`config.mk`:
```
export PLATFORM = ihp-sg13g2
export DESIGN_NAME = aes_round_ctrl
export DESIGN_NICKNAME = d
export VERILOG_FILES = /design/src/rtl/aes_pkg.sv /design/src/rtl/aes_round_ctrl.sv
export SDC_FILE = /design/constraint.sdc
export NUM_CORES = 1
export LEC_CHECK = 0
export ABC_AREA = 1
export BUFFER_PORTS_ARGS = -buffer_cell sg13g2_buf_2
export CAP_MARGIN = 20
export CORE_AREA = 18 18 81 84
export CTS_CLUSTER_DIAMETER = 150
export DETAILED_ROUTE_END_ITERATION = 10
export DIE_AREA = 0 0 99 102
export HOLD_SLACK_MARGIN = 0.05
export PLACE_DENSITY_LB_ADDON = 0.25
export SETUP_SLACK_MARGIN = 0.2
export SYNTH_ARGS = -nofsm -noshare
export SYNTH_HDL_FRONTEND = slang
export SYNTH_SLANG_ARGS = --single-unit
```
`constraint.sdc`:
```
create_clock -name int_osc -period 0.8 [get_ports int_osc]
set_input_delay 0.08 -clock int_osc [delete_from_list [all_inputs] [get_ports int_osc]]
set_output_delay 0.08 -clock int_osc [all_outputs]
set_load 0.05 [all_outputs]
```
`src/rtl/aes_pkg.sv`:
```
// Shared types and constants for the AES-128 round controller.
// Latency: n/a (declarations only). Backpressure: n/a.
package aes_pkg;

    typedef enum logic [2:0] {
        IDLE,
        INIT,
        SUB,
        RND,
        DONE
    } ctrl_state_t;

    localparam int AES128_NROUNDS = 10;

    localparam logic SEL_INIT  = 1'b0;
    localparam logic SEL_ROUND = 1'b1;

endpackage

```
`src/rtl/aes_round_ctrl.sv`:
```
// Round sequencer for the AES-128 datapath: gates S-boxes, steers state mux, steps key schedule.
// Latency: INIT at cycle 0, final RND at NROUNDS*(SBOX_LAT+1), done on the cycle after.
// Backpressure: none; start is a level request sampled in IDLE, done holds until start drops.
module aes_round_ctrl
    import aes_pkg::*;
#(
    parameter int NROUNDS  = AES128_NROUNDS,
    parameter int SBOX_LAT = 1
) (
    input  logic       int_osc,
    input  logic       reset,
    input  logic       start,
    output logic       byteenable,
    output logic       state_we,
    output logic       state_sel,
    output logic       mix_bypass,
    output logic       key_load,
    output logic       key_step,
    output logic [3:0] round,
    output logic       busy,
    output logic       done
);

    localparam int              LW         = $clog2(SBOX_LAT + 1);
    localparam logic [LW-1:0]   LAT_LAST   = LW'(SBOX_LAT - 1);
    localparam logic [3:0]      ROUND_LAST = 4'(NROUNDS);

    if (SBOX_LAT < 1 || NROUNDS < 1 || NROUNDS > 15) begin : g_param_check
        $error("aes_round_ctrl: SBOX_LAT must be >= 1 and NROUNDS in 1..15");
    end

    ctrl_state_t   state_q, state_d;
    logic [LW-1:0] lat_cnt_q, lat_cnt_d;
    logic [3:0]    round_q, round_d;

    always_ff @(posedge int_osc or negedge reset) begin
        if (!reset) begin
            state_q   <= IDLE;
            lat_cnt_q <= '0;
            round_q   <= '0;
        end else begin
            state_q   <= state_d;
            lat_cnt_q <= lat_cnt_d;
            round_q   <= round_d;
        end
    end

    always_comb begin
        state_d   = state_q;
        lat_cnt_d = lat_cnt_q;
        round_d   = round_q;
        case (state_q)
            IDLE: begin
                round_d   = '0;
                lat_cnt_d = '0;
                if (start) state_d = INIT;
            end
            INIT: begin
                state_d   = SUB;
                round_d   = 4'd1;
                lat_cnt_d = '0;
            end
            SUB: begin
                // S-box output is valid once the latency count reaches its last value
                if (lat_cnt_q == LAT_LAST) state_d = RND;
                else                       lat_cnt_d = lat_cnt_q + LW'(1);
            end
            RND: begin
                if (round_q == ROUND_LAST) begin
                    state_d = DONE;
                end else begin
                    state_d   = SUB;
                    round_d   = round_q + 4'd1;
                    lat_cnt_d = '0;
                end
            end
            DONE: begin
                if (!start) begin
                    state_d = IDLE;
                    round_d = '0;
                end
            end
            default: begin
                state_d   = IDLE;
                round_d   = '0;
                lat_cnt_d = '0;
            end
        endcase
    end

    // Moore decodes; byteenable stays high through RND so the captured S-box result is stable
    assign byteenable = (state_q == SUB) || (state_q == RND);
    assign state_we   = (state_q == INIT) || (state_q == RND);
    assign state_sel  = (state_q == RND) ? SEL_ROUND : SEL_INIT;
    assign mix_bypass = (state_q == RND) && (round_q == ROUND_LAST);
    assign key_load   = (state_q == INIT);
    assign key_step   = (state_q == RND);
    assign busy       = (state_q == INIT) || (state_q == SUB) || (state_q == RND);
    assign done       = (state_q == DONE);
    assign round      = round_q;

endmodule

```
`ihp-sg13g2_excerpts/config.mk`:
```
# Some lines of ihp-sg13g2/config.mk
# The design's config.mk overrides what is set with ?=.
export DONT_USE_CELLS += \
sg13g2_lgcp_1 \
sg13g2_sighold \
sg13g2_slgcp_1 \
sg13g2_dfrbp_2
export IO_PLACER_V ?= Metal2
export IO_PLACER_H ?= Metal3
export MIN_ROUTING_LAYER    ?= Metal2
export MAX_ROUTING_LAYER    ?= Metal5
```
`ihp-sg13g2_excerpts/tech.lef`:
```
# Some lines of ihp-sg13g2/lef/sg13g2_tech.lef
LAYER Metal1
  TYPE ROUTING ;
  DIRECTION HORIZONTAL ;
  PITCH 0.42 ;
  WIDTH 0.16 ;
END Metal1
LAYER Metal2
  TYPE ROUTING ;
  DIRECTION VERTICAL ;
  PITCH 0.48 ;
  WIDTH 0.20 ;
END Metal2
LAYER Metal3
  TYPE ROUTING ;
  DIRECTION HORIZONTAL ;
  PITCH 0.42 ;
  WIDTH 0.20 ;
END Metal3
LAYER Metal4
  TYPE ROUTING ;
  DIRECTION VERTICAL ;
  PITCH 0.48 ;
  WIDTH 0.20 ;
END Metal4
LAYER Metal5
  TYPE ROUTING ;
  DIRECTION HORIZONTAL ;
  PITCH 0.42 ;
  WIDTH 0.20 ;
END Metal5
# Some lines of ihp-sg13g2/lef/sg13g2_stdcell.lef
SITE CoreSite
  CLASS CORE ;
  SIZE 0.48 BY 3.78 ;
END CoreSite
```
`ihp-sg13g2_excerpts/setRC.tcl`:
```
# Some lines of ihp-sg13g2/setRC.tcl
# kohm/um and pF/um, for estimates until the routed wires are extracted.
set_layer_rc -layer Metal2 -resistance 2.53519E-03 -capacitance 1.69121E-04
set_layer_rc -layer Metal3 -resistance 1.54329E-03 -capacitance 1.82832E-04
set_layer_rc -layer Metal4 -resistance 6.31424E-04 -capacitance 1.66454E-04
set_layer_rc -layer Metal5 -resistance 6.84051E-04 -capacitance 8.57431E-05
set_wire_rc -signal -resistance 2.07259E-03 -capacitance 1.73072E-04
set_wire_rc -clock -resistance 2.48603E-03 -capacitance 1.44812E-04
```
`ihp-sg13g2_excerpts/cells.lib`:
```
/* An excerpt, not the whole library; the values are those that the flow read. It holds, for a
   selection of cell families, the type with the most total area after synthesis of the first run.
   It also covers part of the worst setup path after synthesis of the first run. Some of that path's
   arcs have their delay table, with only the index points near the path's slews and loads. The
   other tables are samples, cut to their first index points. Other cells, attributes and tables are
   omitted. */
/* ihp-sg13g2/lib/sg13g2_stdcell_typ_1p20V_25C.lib */
library (sg13g2_stdcell_typ_1p20V_25C) {
  delay_model : table_lookup;
  capacitive_load_unit (1,pf);
  leakage_power_unit : "1pW";
  time_unit : "1ns";
  voltage_unit : "1V";
  nom_temperature : 25;
  nom_voltage : 1.2;
  operating_conditions (sg13g2_stdcell_typ_1p20V_25C) {
    process : 1;
    temperature : 25;
    voltage : 1.2;
  }
  lu_table_template (TIMING_DELAY_7x7ds1) {
    variable_1 : input_net_transition;
    variable_2 : total_output_net_capacitance;
  }
  power_lut_template (passive_POWER_7x1ds1) {
    variable_1 : input_transition_time;
  }
  cell (sg13g2_dfrbpq_1) {
    area : 48.9888;
    cell_leakage_power : 510.516;
    pin (Q) {
      direction : "output";
      function : "IQ";
      max_capacitance : 0.3;
      timing () {
        related_pin : "CLK";
        timing_sense : non_unate;
        timing_type : rising_edge;
        cell_rise (TIMING_DELAY_7x7ds1) {
          index_1 ("0.0186, 0.0966, 0.174");
          index_2 ("0.001, 0.0234");
          values ( \
            "0.156312, 0.221556", \
            "0.193883, 0.259702", \
            "0.219552, 0.28525" \
          );
        }
      }
    }
    pin (CLK) {
      direction : "input";
      capacitance : 0.00276968;
      internal_power () {
        rise_power (passive_POWER_7x1ds1) {
          index_1 ("0.0186, 0.0966");
          values ( \
            "0.0110468, 0.0106605" \
          );
        }
      }
    }
    pin (D) {
      direction : "input";
      capacitance : 0.00141962;
    }
    pin (RESET_B) {
      direction : "input";
      capacitance : 0.00508666;
    }
    ff (IQ,IQN) {
      clear : "RESET_B'";
      clocked_on : "CLK";
      next_state : "D";
    }
  }
  cell (sg13g2_inv_2) {
    area : 7.2576;
    pin (Y) {
      direction : "output";
      function : "!(A)";
      max_capacitance : 0.6;
      timing () {
        related_pin : "A";
        timing_sense : negative_unate;
        timing_type : combinational;
        cell_fall (TIMING_DELAY_7x7ds1) {
          index_1 ("0.174, 0.3294");
          index_2 ("0.001, 0.0468");
          values ( \
            "0.0429622, 0.15119", \
            "0.0539328, 0.201876" \
          );
        }
      }
    }
    pin (A) {
      direction : "input";
      capacitance : 0.00567488;
    }
  }
  cell (sg13g2_nand2_1) {
    area : 7.2576;
    cell_leakage_power : 81.2456;
    pin (Y) {
      direction : "output";
      function : "!(A*B)";
      max_capacitance : 0.3;
      timing () {
        related_pin : "B";
        timing_sense : negative_unate;
        timing_type : combinational;
        cell_rise (TIMING_DELAY_7x7ds1) {
          index_1 ("0.0186, 0.0966");
          index_2 ("0.001, 0.0234, 0.039");
          values ( \
            "0.0264791, 0.090237, 0.133536", \
            "0.0522366, 0.133473, 0.178013" \
          );
        }
      }
    }
    pin (A) {
      direction : "input";
      capacitance : 0.00288593;
    }
    pin (B) {
      direction : "input";
      capacitance : 0.00297812;
    }
  }
  cell (sg13g2_nor2_1) {
    area : 7.2576;
    pin (Y) {
      direction : "output";
      function : "!(A+B)";
      max_capacitance : 0.3;
      timing () {
        related_pin : "A";
        timing_sense : negative_unate;
        timing_type : combinational;
        cell_fall (TIMING_DELAY_7x7ds1) {
          index_1 ("0.0966, 0.174, 0.3294");
          index_2 ("0.001, 0.0234, 0.039");
          values ( \
            "0.0514367, 0.123247, 0.160424", \
            "0.0665129, 0.158645, 0.202051", \
            "0.0866908, 0.21205, 0.267323" \
          );
        }
      }
    }
    pin (A) {
      direction : "input";
      capacitance : 0.00304068;
    }
    pin (B) {
      direction : "input";
      capacitance : 0.00291906;
    }
  }
  cell (sg13g2_nor2_2) {
    area : 10.8864;
    pin (Y) {
      direction : "output";
      function : "!(A+B)";
      max_capacitance : 0.3;
      timing () {
        related_pin : "B";
        timing_sense : negative_unate;
        timing_type : combinational;
        cell_rise (TIMING_DELAY_7x7ds1) {
          index_1 ("0.0186, 0.0966");
          index_2 ("0.0648, 0.108, 0.18");
          values ( \
            "0.219761, 0.344584, 0.552478", \
            "0.255235, 0.380412, 0.588677" \
          );
        }
      }
    }
    pin (A) {
      direction : "input";
      capacitance : 0.00580332;
    }
    pin (B) {
      direction : "input";
      capacitance : 0.00560432;
    }
  }
  cell (sg13g2_nor2b_1) {
    area : 9.072;
    cell_leakage_power : 130.258;
    pin (Y) {
      direction : "output";
      function : "!(A+!B_N)";
      max_capacitance : 0.3;
    }
    pin (A) {
      direction : "input";
      capacitance : 0.00292348;
    }
    pin (B_N) {
      direction : "input";
      capacitance : 0.00226593;
    }
  }
}
```
Yosys cells after proc, flatten, opt, wreduce, memory -nomap -nowiden:

Index checks and enable logic that the tools add are counted.

* flip-flop bits (word level): 8
* latch bits: 0
* RAM bits: 0
* ROM bits: 0
* input bits: 3
* output and inout bits: 12
* memories kept: 0

* add/subtract/negate cells: 2
* $mul: 0
* divide/modulo/power cells: 0
* magnitude comparators: 0
* eq/ne operators: 9
* shifts and indexed selects: 0
* multiplexer cells: 12
* bitwise gates (word level): 2
* reductions and logical operators: 9

Operators with widths (number)
* $pmux W4 S4: 1
* $pmux W3 S5: 1
* $mux W3: 4
* $mux W4: 2
* $ne A2 B2 Y1 const B: 4
* $eq A3 B2 Y1 const B: 2
* $reduce_and A3 Y1: 2
* $add A4 B1 Y4 const B: 1
* $eq A4 B4 Y1 const B: 1
* $logic_or A1 B1 Y1: 4
* $eq A3 B1 Y1 const B: 1
* $eq A3 B3 Y1 const B: 1
* $logic_not A3 Y1: 1
* $mux W1: 3
* $pmux W1 S3: 1
* $not A1 Y1: 2
* $reduce_and A2 Y1: 1
* $add A1 B1 Y1 const B: 1
* $logic_and A1 B1 Y1: 1

Logic depth before layout (Yosys ltp):

Gate-level depths: netlist of the first run.

* depth in word-level cells: 3
* mapped depth: 8
* gate-level depth less buffers: 8

Worst setup path before layout of the first run:

OpenSTA, ideal clock, no wires.

* path type: register -> register
* from: register state_q[1]
* to: register round_q[3], in the netlist round[3]
* arrival time: 1.029 ns
* data required time: 0.679 ns
* setup slack: -0.350 ns
* cell stages (with the launch flop): 8
* period minus slack after synthesis: 1.150 ns
* path through: dfrbpq_1 nand2_2 nor2_2 inv_2 nor2_2 nor2_1 nand2_1 nand2_1

* word-level cells in the longest chain between the ends: 3
* elaborated cells on any way between the ends: 9

Ends and longest elaborated chain
* start, declared: RTL line aes_round_ctrl.sv:32 `ctrl_state_t state_q, state_d;`
* start signal, assigned: RTL line aes_round_ctrl.sv:42 `state_q <= state_d;`
* $eq A3 B2 Y1 (*)
* named net key_step: RTL line aes_round_ctrl.sv:18 `output logic key_step,`
* $ne A2 B2 Y1 (no source line)
* $reduce_and A3 Y1 (no source line)
* end signal, assigned: RTL line aes_round_ctrl.sv:44 `round_q <= round_d;`
* end, declared: RTL line aes_round_ctrl.sv:34 `logic [3:0] round_q, round_d;`

Mark *: on every way through the listed nets, which the timed path passes. The rest lies on a longest branch.
A chain may end at the register's enable or synchronous reset.

Final worst setup path of the first run:

* from: register state_q[0]
* to: register round_q[3], in the netlist round[3]

* word-level cells in the longest chain between the ends: 3
* elaborated cells on any way between the ends: 9

Ends and longest elaborated chain
* $eq A3 B2 Y1 / $eq A3 B3 Y1 (equally long branches): RTL line aes_round_ctrl.sv:52 `case (state_q)`
* $ne A2 B2 Y1 (no source line) / $not A1 Y1 (equally long branches)
* $reduce_and A3 Y1 (no source line)

Several ways; a longest one is shown, not always the timed one.

The excerpt's cells in the synthesized netlist of the first run:

Cells by type
* dfrbpq_1: number 7, total area 342.9 um^2
* nand2_1: number 19, total area 137.9 um^2
* nor2b_1: number 8, total area 72.6 um^2
* nor2_1: number 8, total area 58.1 um^2
* nor2_2: number 2, total area 21.8 um^2
* inv_2: number 2, total area 14.5 um^2
* other types (9): number 15, total area 127.0 um^2
* all cells: number 61, total area 774.7 um^2

Worst setup path after synthesis of the first run, arc by arc:

OpenSTA, ideal clock, no wires.

* path type: register -> register
* clock arrival at the launching flip-flop: 0.0000 ns

Arc by arc
* dfrbpq_1: pins CLK to Q, edge in and out rise to rise, input slew 0.0000 ns, fanout 7, load capacitance 0.0234 pF, cell delay 0.2124 ns, arrival at the output 0.2124 ns
* nand2_2: pins B to Y, edge in and out rise to fall, input slew 0.1030 ns, fanout 2, load capacitance 0.0085 pF, cell delay 0.0772 ns, arrival at the output 0.2896 ns
* nor2_2: pins B to Y, edge in and out fall to rise, input slew 0.0464 ns, fanout 6, load capacitance 0.0674 pF, cell delay 0.2399 ns, arrival at the output 0.5295 ns
* inv_2: pins A to Y, edge in and out rise to fall, input slew 0.2908 ns, fanout 1, load capacitance 0.0058 pF, cell delay 0.0658 ns, arrival at the output 0.5953 ns
* nor2_2: pins A to Y, edge in and out fall to rise, input slew 0.0524 ns, fanout 3, load capacitance 0.0588 pF, cell delay 0.2226 ns, arrival at the output 0.8179 ns
* nor2_1: pins A to Y, edge in and out rise to fall, input slew 0.2567 ns, fanout 3, load capacitance 0.0086 pF, cell delay 0.1142 ns, arrival at the output 0.9322 ns
* nand2_1: pins B to Y, edge in and out fall to rise, input slew 0.0797 ns, fanout 1, load capacitance 0.0031 pF, cell delay 0.0539 ns, arrival at the output 0.9861 ns
* nand2_1: pins B to Y, edge in and out rise to fall, input slew 0.0384 ns, fanout 1, load capacitance 0.0014 pF, cell delay 0.0432 ns, arrival at the output 1.0292 ns

* arrival time: 1.0292 ns
* data required time: 0.6792 ns
* setup slack: -0.3501 ns

==> results of run 1 <==
==> metrics by stage <==
stage	setup TNS, ns	power (W)
after floorplan	-1.951	0.001187
after global routing	-0.9161	0.002280
after CTS	-0.2092	0.002022
after detailed placement	-0.04958	0.001420
final	-0.2763	0.002163
after global placement	-0.06472	0.001424
==> cells by family after synthesis <==
group           synth area share
buf+inv                  0.05621
simple gates              0.4778
flops                     0.4426
compound gates           0.02342
==> state kept, by name, summed over array words and instances (netlist names) <==
register  count
round         4
state_q       3
==> layer usage <==
metal | vias up | global-route usage | wire length, um
Metal5 | - | 0 | 0
Metal4 | 0 | 0 | 8
Metal3 | 4 | 0.05128 | 974
Metal2 | 225 | 0.07475 | 1110
Metal1 | 277 | - | -
==> placed cells by master (no fill, tap or decap) <==
| cell type | count |
|---|---|
| inv_2 | 5 |
| buf_16 | 3 |
| dfrbpq_2 | 6 |
| buf_2 | 12 |
| nor2_2 | 7 |
| nand2_2 | 7 |
| dfrbpq_1 | 1 |
| buf_1 | 15 |
| nand2_1 | 14 |
| nand2b_1 | 1 |
| buf_8 | 14 |
| nor3_1 | 1 |
| o21ai_1 | 1 |
| nand3_1 | 3 |
| nor2b_1 | 4 |
| nor2_1 | 3 |
| a21oi_1 | 1 |
| nand3b_1 | 1 |
| nor2b_2 | 4 |
| inv_1 | 2 |
==> worst paths after layout <==
| check | start | end | slack [ns] | cells after the start |
|---|---|---|---|---|
| max reg2reg | state_q[0] | round[3] | -0.06 | 7 |
| min reg2reg | state_q[0] | state_q[0] | 0.30 | 1 |
| max | state_q[0] | round[3] | -0.06 | 7 |
| min | start | state_q[0] | 0.12 | 3 |
| max in group asynchronous | reset | round[3] | 0.60 | 1 |
| min in group asynchronous | reset | state_q[0] | 0.18 | 1 |
==> worst register-to-register path, stage delays in order, from the launching register on <==
cell	delay, ns
dfrbpq_2	0.22
nand2_2	0.07
nor2_2	0.07
buf_2	0.14
nand2_1	0.07
nor2b_1	0.08
nand2_1	0.06
nand2_1	0.04
==> power by group <==
group / internal [W] / switching, W / total, W
Combinational: 0.000703 / 0.000625 / 0.00133
Clock: 0.0000779 / 0.0000870 / 0.000165
Sequential: 0.000614 / 0.0000569 / 0.000671
Total: 0.00139 / 0.000769 / 0.00216
==> final cells by class <==
type | count | area share
clock buffer | 3 | 0.01786
clock inverter | 1 | 0.003571
inverter | 6 | 0.02738
multi-input combinational | 47 | 0.2881
sequential | 7 | 0.2321
timing repair buffer | 41 | 0.4310
==> repair_timing <==
item | 4_1_cts | 5_1_grt
gates cloned | 0 | 0
pin swaps | 10 | 5
endpoints found under the setup margin | 19 | 19
hold buffers | 0 | 0
setup buffers | 8 | 5
gates resized for setup | 49 | 11
==> flow_metrics.tcl, run 1 <==
set metrics [dict create \
    port_buffers 14 \
    yosys_warnings 1 \
    drive_above_1_share 0.5524 \
    dpl_cell_area_um2 1009 \
    grt_overflow 0 \
    max-cap-violations 0 \
    rsz0062_at_grt "true" \
    crit_type "flop to flop" \
    drcViolationCount 0 \
    fin_crit_ns 0.8594 \
    ys.flop_type "dfrbpq_1" \
    setup_ws_ns -0.05938 \
    fp.dieW_um 99 \
    crit_slowest_cell "dfrbpq_2" \
    area_growth_pct 96.72 \
    startpoint_type "flop" \
    yosysMostFrequentCell "nand2_1" \
    vias 506 \
    ir_drop_v 0.009441 \
    gp_congestion 0.4833 \
    worstSetupEndpointType "flop" \
    grt_pass1_vias 533 \
    wl_um 2094 \
    dieArea_um2 10100 \
    start_util 0.1932 \
    final_cells 105 \
    synthTopCellsByCount "19 x nand2_1, 8 x nor2_1, 8 x nor2b_1" \
    cts.path.max_buffers 2 \
    synth_area_leaders "dfrbpq_1 44%, nand2_1 18%, nor2b_1 9.4%, nor2_1 7.5%, nand3_1 3.5%" \
    root_buffer "buf_2" \
    path_clk_slew_ns 0.05 \
    wire_per_inst_um 19.94 \
    ys_types 15 \
    cts_tree "done" \
    grt_max_degree 8 \
    grt_usage 0.03098 \
    ios 15 \
    cpMostUsedCell "nand2_1" \
    slew_violations 0 \
    synthCells 61 \
    required_ns 0.84 \
    cp_top_family "simple AND/OR/NAND/NOR gates" \
    max_freq_mhz 1164 \
    ys_seq_area_frac 0.4426 \
    register_area_um2 353.8 \
    ant_nets 0 \
    power.density_nw_per_um2 1419 \
    holdCritPathClass "input port to flop" \
    grt_pass1_wl_um 3312 \
    drtPass1Iterations 4 \
    post-route-util 0.3801 \
    rows 17 \
    violations "setup timing" \
    clk_latency_ns 0.15 \
    fin_area_um2 1524 \
    drt_first_iter_violations 41 \
    n_antenna_cell 0 \
    synth-seq-cells 7 \
    dp_cells 88 \
    via_per_inst 4.819 \
    hold_viol_final 0 \
    core_um2 4010 \
    cts_sinks 7 \
    setup_viol 7 \
    antenna_found_initial 0 \
    crit_buf_inv 1 \
    hpwl_um 1380 \
    cp_max_fo 5 \
    max_stage_delay_ns 0.22 \
    post-place-ws_ns -0.02707 \
    fanout_violations 0 \
    fillCellCount 274 \
    htreeDepth 1 \
    cp.arrival_ns 0.90 \
    p_leak_nw 168.6 \
    whs_ns 0.1155 \
    synth_area_per_cell_um2 12.70 \
    critical_path.cell_chain "nand2_2 -> nor2_2 -> buf_2 -> nand2_1 -> nor2b_1 -> nand2_1 -> nand2_1" \
    dieHeight_um 102 \
    synth.top_cell.area_share 0.4426 \
    fin_crit_sh 1.074 \
    synth_top_area_cell "dfrbpq_1" \
    relSlewSlack 0.9541 \
    multiInputGateArea_um2 439.1 \
    status "finished, violations left" \
    worst_slew_pin_slew_ns 0.1152 \
    netlist_area_um2 774.7 \
    cts-buffers-inserted 3 \
    skew_ns 0.004659 \
    nNetsFinal 109 \
    tap_cells 0 \
    syn_nets 64 \
]
No activity file was read; power rests on OpenSTA's default activity.
==> run 2: changes to the inputs <==
--- a/config.mk
+++ b/config.mk
@@ -5,7 +5,6 @@
 export SDC_FILE = /design/constraint.sdc
 export NUM_CORES = 1
 export LEC_CHECK = 0
-export ABC_AREA = 1
 export BUFFER_PORTS_ARGS = -buffer_cell sg13g2_buf_2
 export CAP_MARGIN = 20
 export CORE_AREA = 18 18 81 84
==> flow_metrics.tcl, run 2 <==
set metrics [dict create \
    status "finished, violations left" \
    violations "setup timing" \
    worst_slew_pin_slew_ns 0.1395 \
    dieHeight_um 102 \
    holdCritPathClass "input port to flop" \
    nNetsFinal 92 \
    hold_viol_final 0 \
    synthCells 49 \
    dpl_cell_area_um2 943.5 \
    vias 475 \
    syn_nets 52 \
    start_util 0.1855 \
    skew_ns 0.001952 \
    synth-seq-cells 7 \
    yosysMostFrequentCell "dfrbpq_1" \
    area_growth_pct 98.29 \
    ir_drop_v 0.008084 \
    setup_ws_ns -0.08831 \
    core_um2 4010 \
    final_common_cell "buf_8" \
    final_cells 88 \
    grt_max_degree 8 \
    n_antenna_cell 0 \
    grt_overflow 0 \
    cp.arrival_ns 0.81 \
    power.density_nw_per_um2 1921 \
    synth.top_cell.area_share 0.4610 \
    cts_tree "done" \
    wl_um 2121 \
    gp_congestion 0.4524 \
    ys.flop_type "dfrbpq_1" \
    dieArea_um2 10100 \
    yosys_warnings 1 \
    largest_register_ffs 4 \
    ys_types 22 \
    fin_area_um2 1475 \
    setup_viol 11 \
    antenna_found_initial 0 \
    p_leak_nw 176.1 \
    cts-buffers-inserted 3 \
    slew_violations 0 \
    netlist_area_um2 743.9 \
    cp_max_fo 5 \
    wire_per_inst_um 24.10 \
    grt_pass1_wl_um 3160 \
    dp_cells 70 \
    max_freq_mhz 1126 \
    synth_area_leaders "dfrbpq_1 46%, nand3_1 4.9%, nand2_1 3.9%, inv_1 3.7%, and2_1 3.7%" \
    crit_type "flop to output pin" \
    clk_latency_ns 0.15 \
    required_ns 0.72 \
    port_buffers 14 \
    hold_depth 3 \
    fanout_violations 0 \
    startpoint_type "flop" \
    worstSetupEndpointType "output pin" \
    drtPass1Iterations 4 \
    rsz0062_at_grt "true" \
    ys_seq_area_frac 0.4610 \
    tap_cells 0 \
    reg2reg_depth 8 \
    hpwl_um 1389 \
    fp.dieW_um 99 \
    setup-tns-final_ns -0.7313 \
    power_w 0.002834 \
    path_clk_slew_ns 0.05 \
    ant_nets 0 \
    rows 17 \
    fin_crit_sh 1.110 \
    synth_top_area_cell "dfrbpq_1" \
    grt_pass1_vias 490 \
    drive_above_1_share 0.5568 \
    max-cap-violations 0 \
    cts.path.max_buffers 2 \
    drcViolationCount 0 \
    post-route-util 0.3679 \
    relSlewSlack 0.9444 \
    drt_first_iter_violations 17 \
    final_cell_mix "18 x buf_8, 9 x buf_1, 8 x buf_2" \
    htreeDepth 1 \
    grt_usage 0.02879 \
    via_per_inst 5.398 \
    cts_sinks 7 \
    fin_crit_ns 0.8883 \
    synth_area_per_cell_um2 15.18 \
    synthTopCellsByCount "7 x dfrbpq_1, 5 x inv_1, 4 x nand2_1, 4 x nand3_1" \
    root_buffer "buf_2" \
    ios 15 \
]
-- run 2: area by class of cell --
| class | count | area [um^2] |
|---|---|---|
| sequential | 7 | 355.6 |
| clock inverter | 1 | 5.443 |
| inverter | 6 | 39.92 |
| clock buffer | 3 | 27.22 |
| timing repair buffer | 37 | 700.4 |
| fill | 255 | 2535 |
| multi-input combinational | 34 | 346.6 |
-- run 2: through the flow --
| stage | setup WS [ns] | hold WS (ns) |
|---|---|---|
| 6_report | -0.08831 | 0.1209 |
| 3_5_place_dp | 0.006352 | 0.2752 |
| 4_1_cts | -0.07836 | 0.1101 |
| 3_3_place_gp | -0.007676 | 0.2739 |
| 2_1_floorplan | -0.2526 | 0.1770 |
| 5_1_grt | -0.1489 | 0.1313 |
-- run 2: where the power goes --
group / switching (W) / internal (W)
sequential: 0.000104 / 0.000691
combinational: 0.000827 / 0.00105
clock: 0.0000879 / 0.0000780
total: 0.00102 / 0.00182
-- run 2: cell families (layout without fill, tap and decap cells) --
group / count (synthesis) / count (layout) / synth area share
buffers and inverters: 8 / 47 / 0.09268
and+or+nand+nor: 29 / 29 / 0.3805
DFF: 7 / 7 / 0.4610
AOI/OAI and AO/OA: 5 / 5 / 0.06585
-- run 2: critical path, stage by stage (launching register included) --
cell	delay (ns)
dfrbpq_2	0.19
nand2b_2	0.13
inv_4	0.03
buf_1	0.08
buf_8	0.08
buf_8	0.07
buf_16	0.07
-- run 2: final timing paths --
check	start	endpoint	slack, ns
worst max-delay path	state_q[2]	byteenable	-0.09
worst min-delay path	start	state_q[0]	0.12
worst max register to register	state_q[2]	round[3]	-0.09
worst min register to register	state_q[0]	state_q[0]	0.30
max in group asynchronous	reset	state_q[2]	0.60
min in group asynchronous	reset	round[1]	0.18
-- run 2: routing by layer --
metal,up-vias,part of all wire,GRT usage,wire [um]
Metal5,-,0,0,0
Metal2,214,0.58,0.07616,1225
Metal1,248,-,-,-
Metal4,0,0.042,0,89
Metal3,13,0.38,0.04236,806
-- run 2: repair_timing --
| action | in CTS | in global routing |
|---|---|---|
| setup buffers | 10 | 4 |
| hold buffers | 0 | 0 |
| endpoints found under the setup margin | 16 | 19 |
| resized for setup | 32 | 21 |
| gates cloned | 0 | 0 |
| pin swaps | 4 | 4 |
| endpoints found under the hold margin | 0 | 0 |
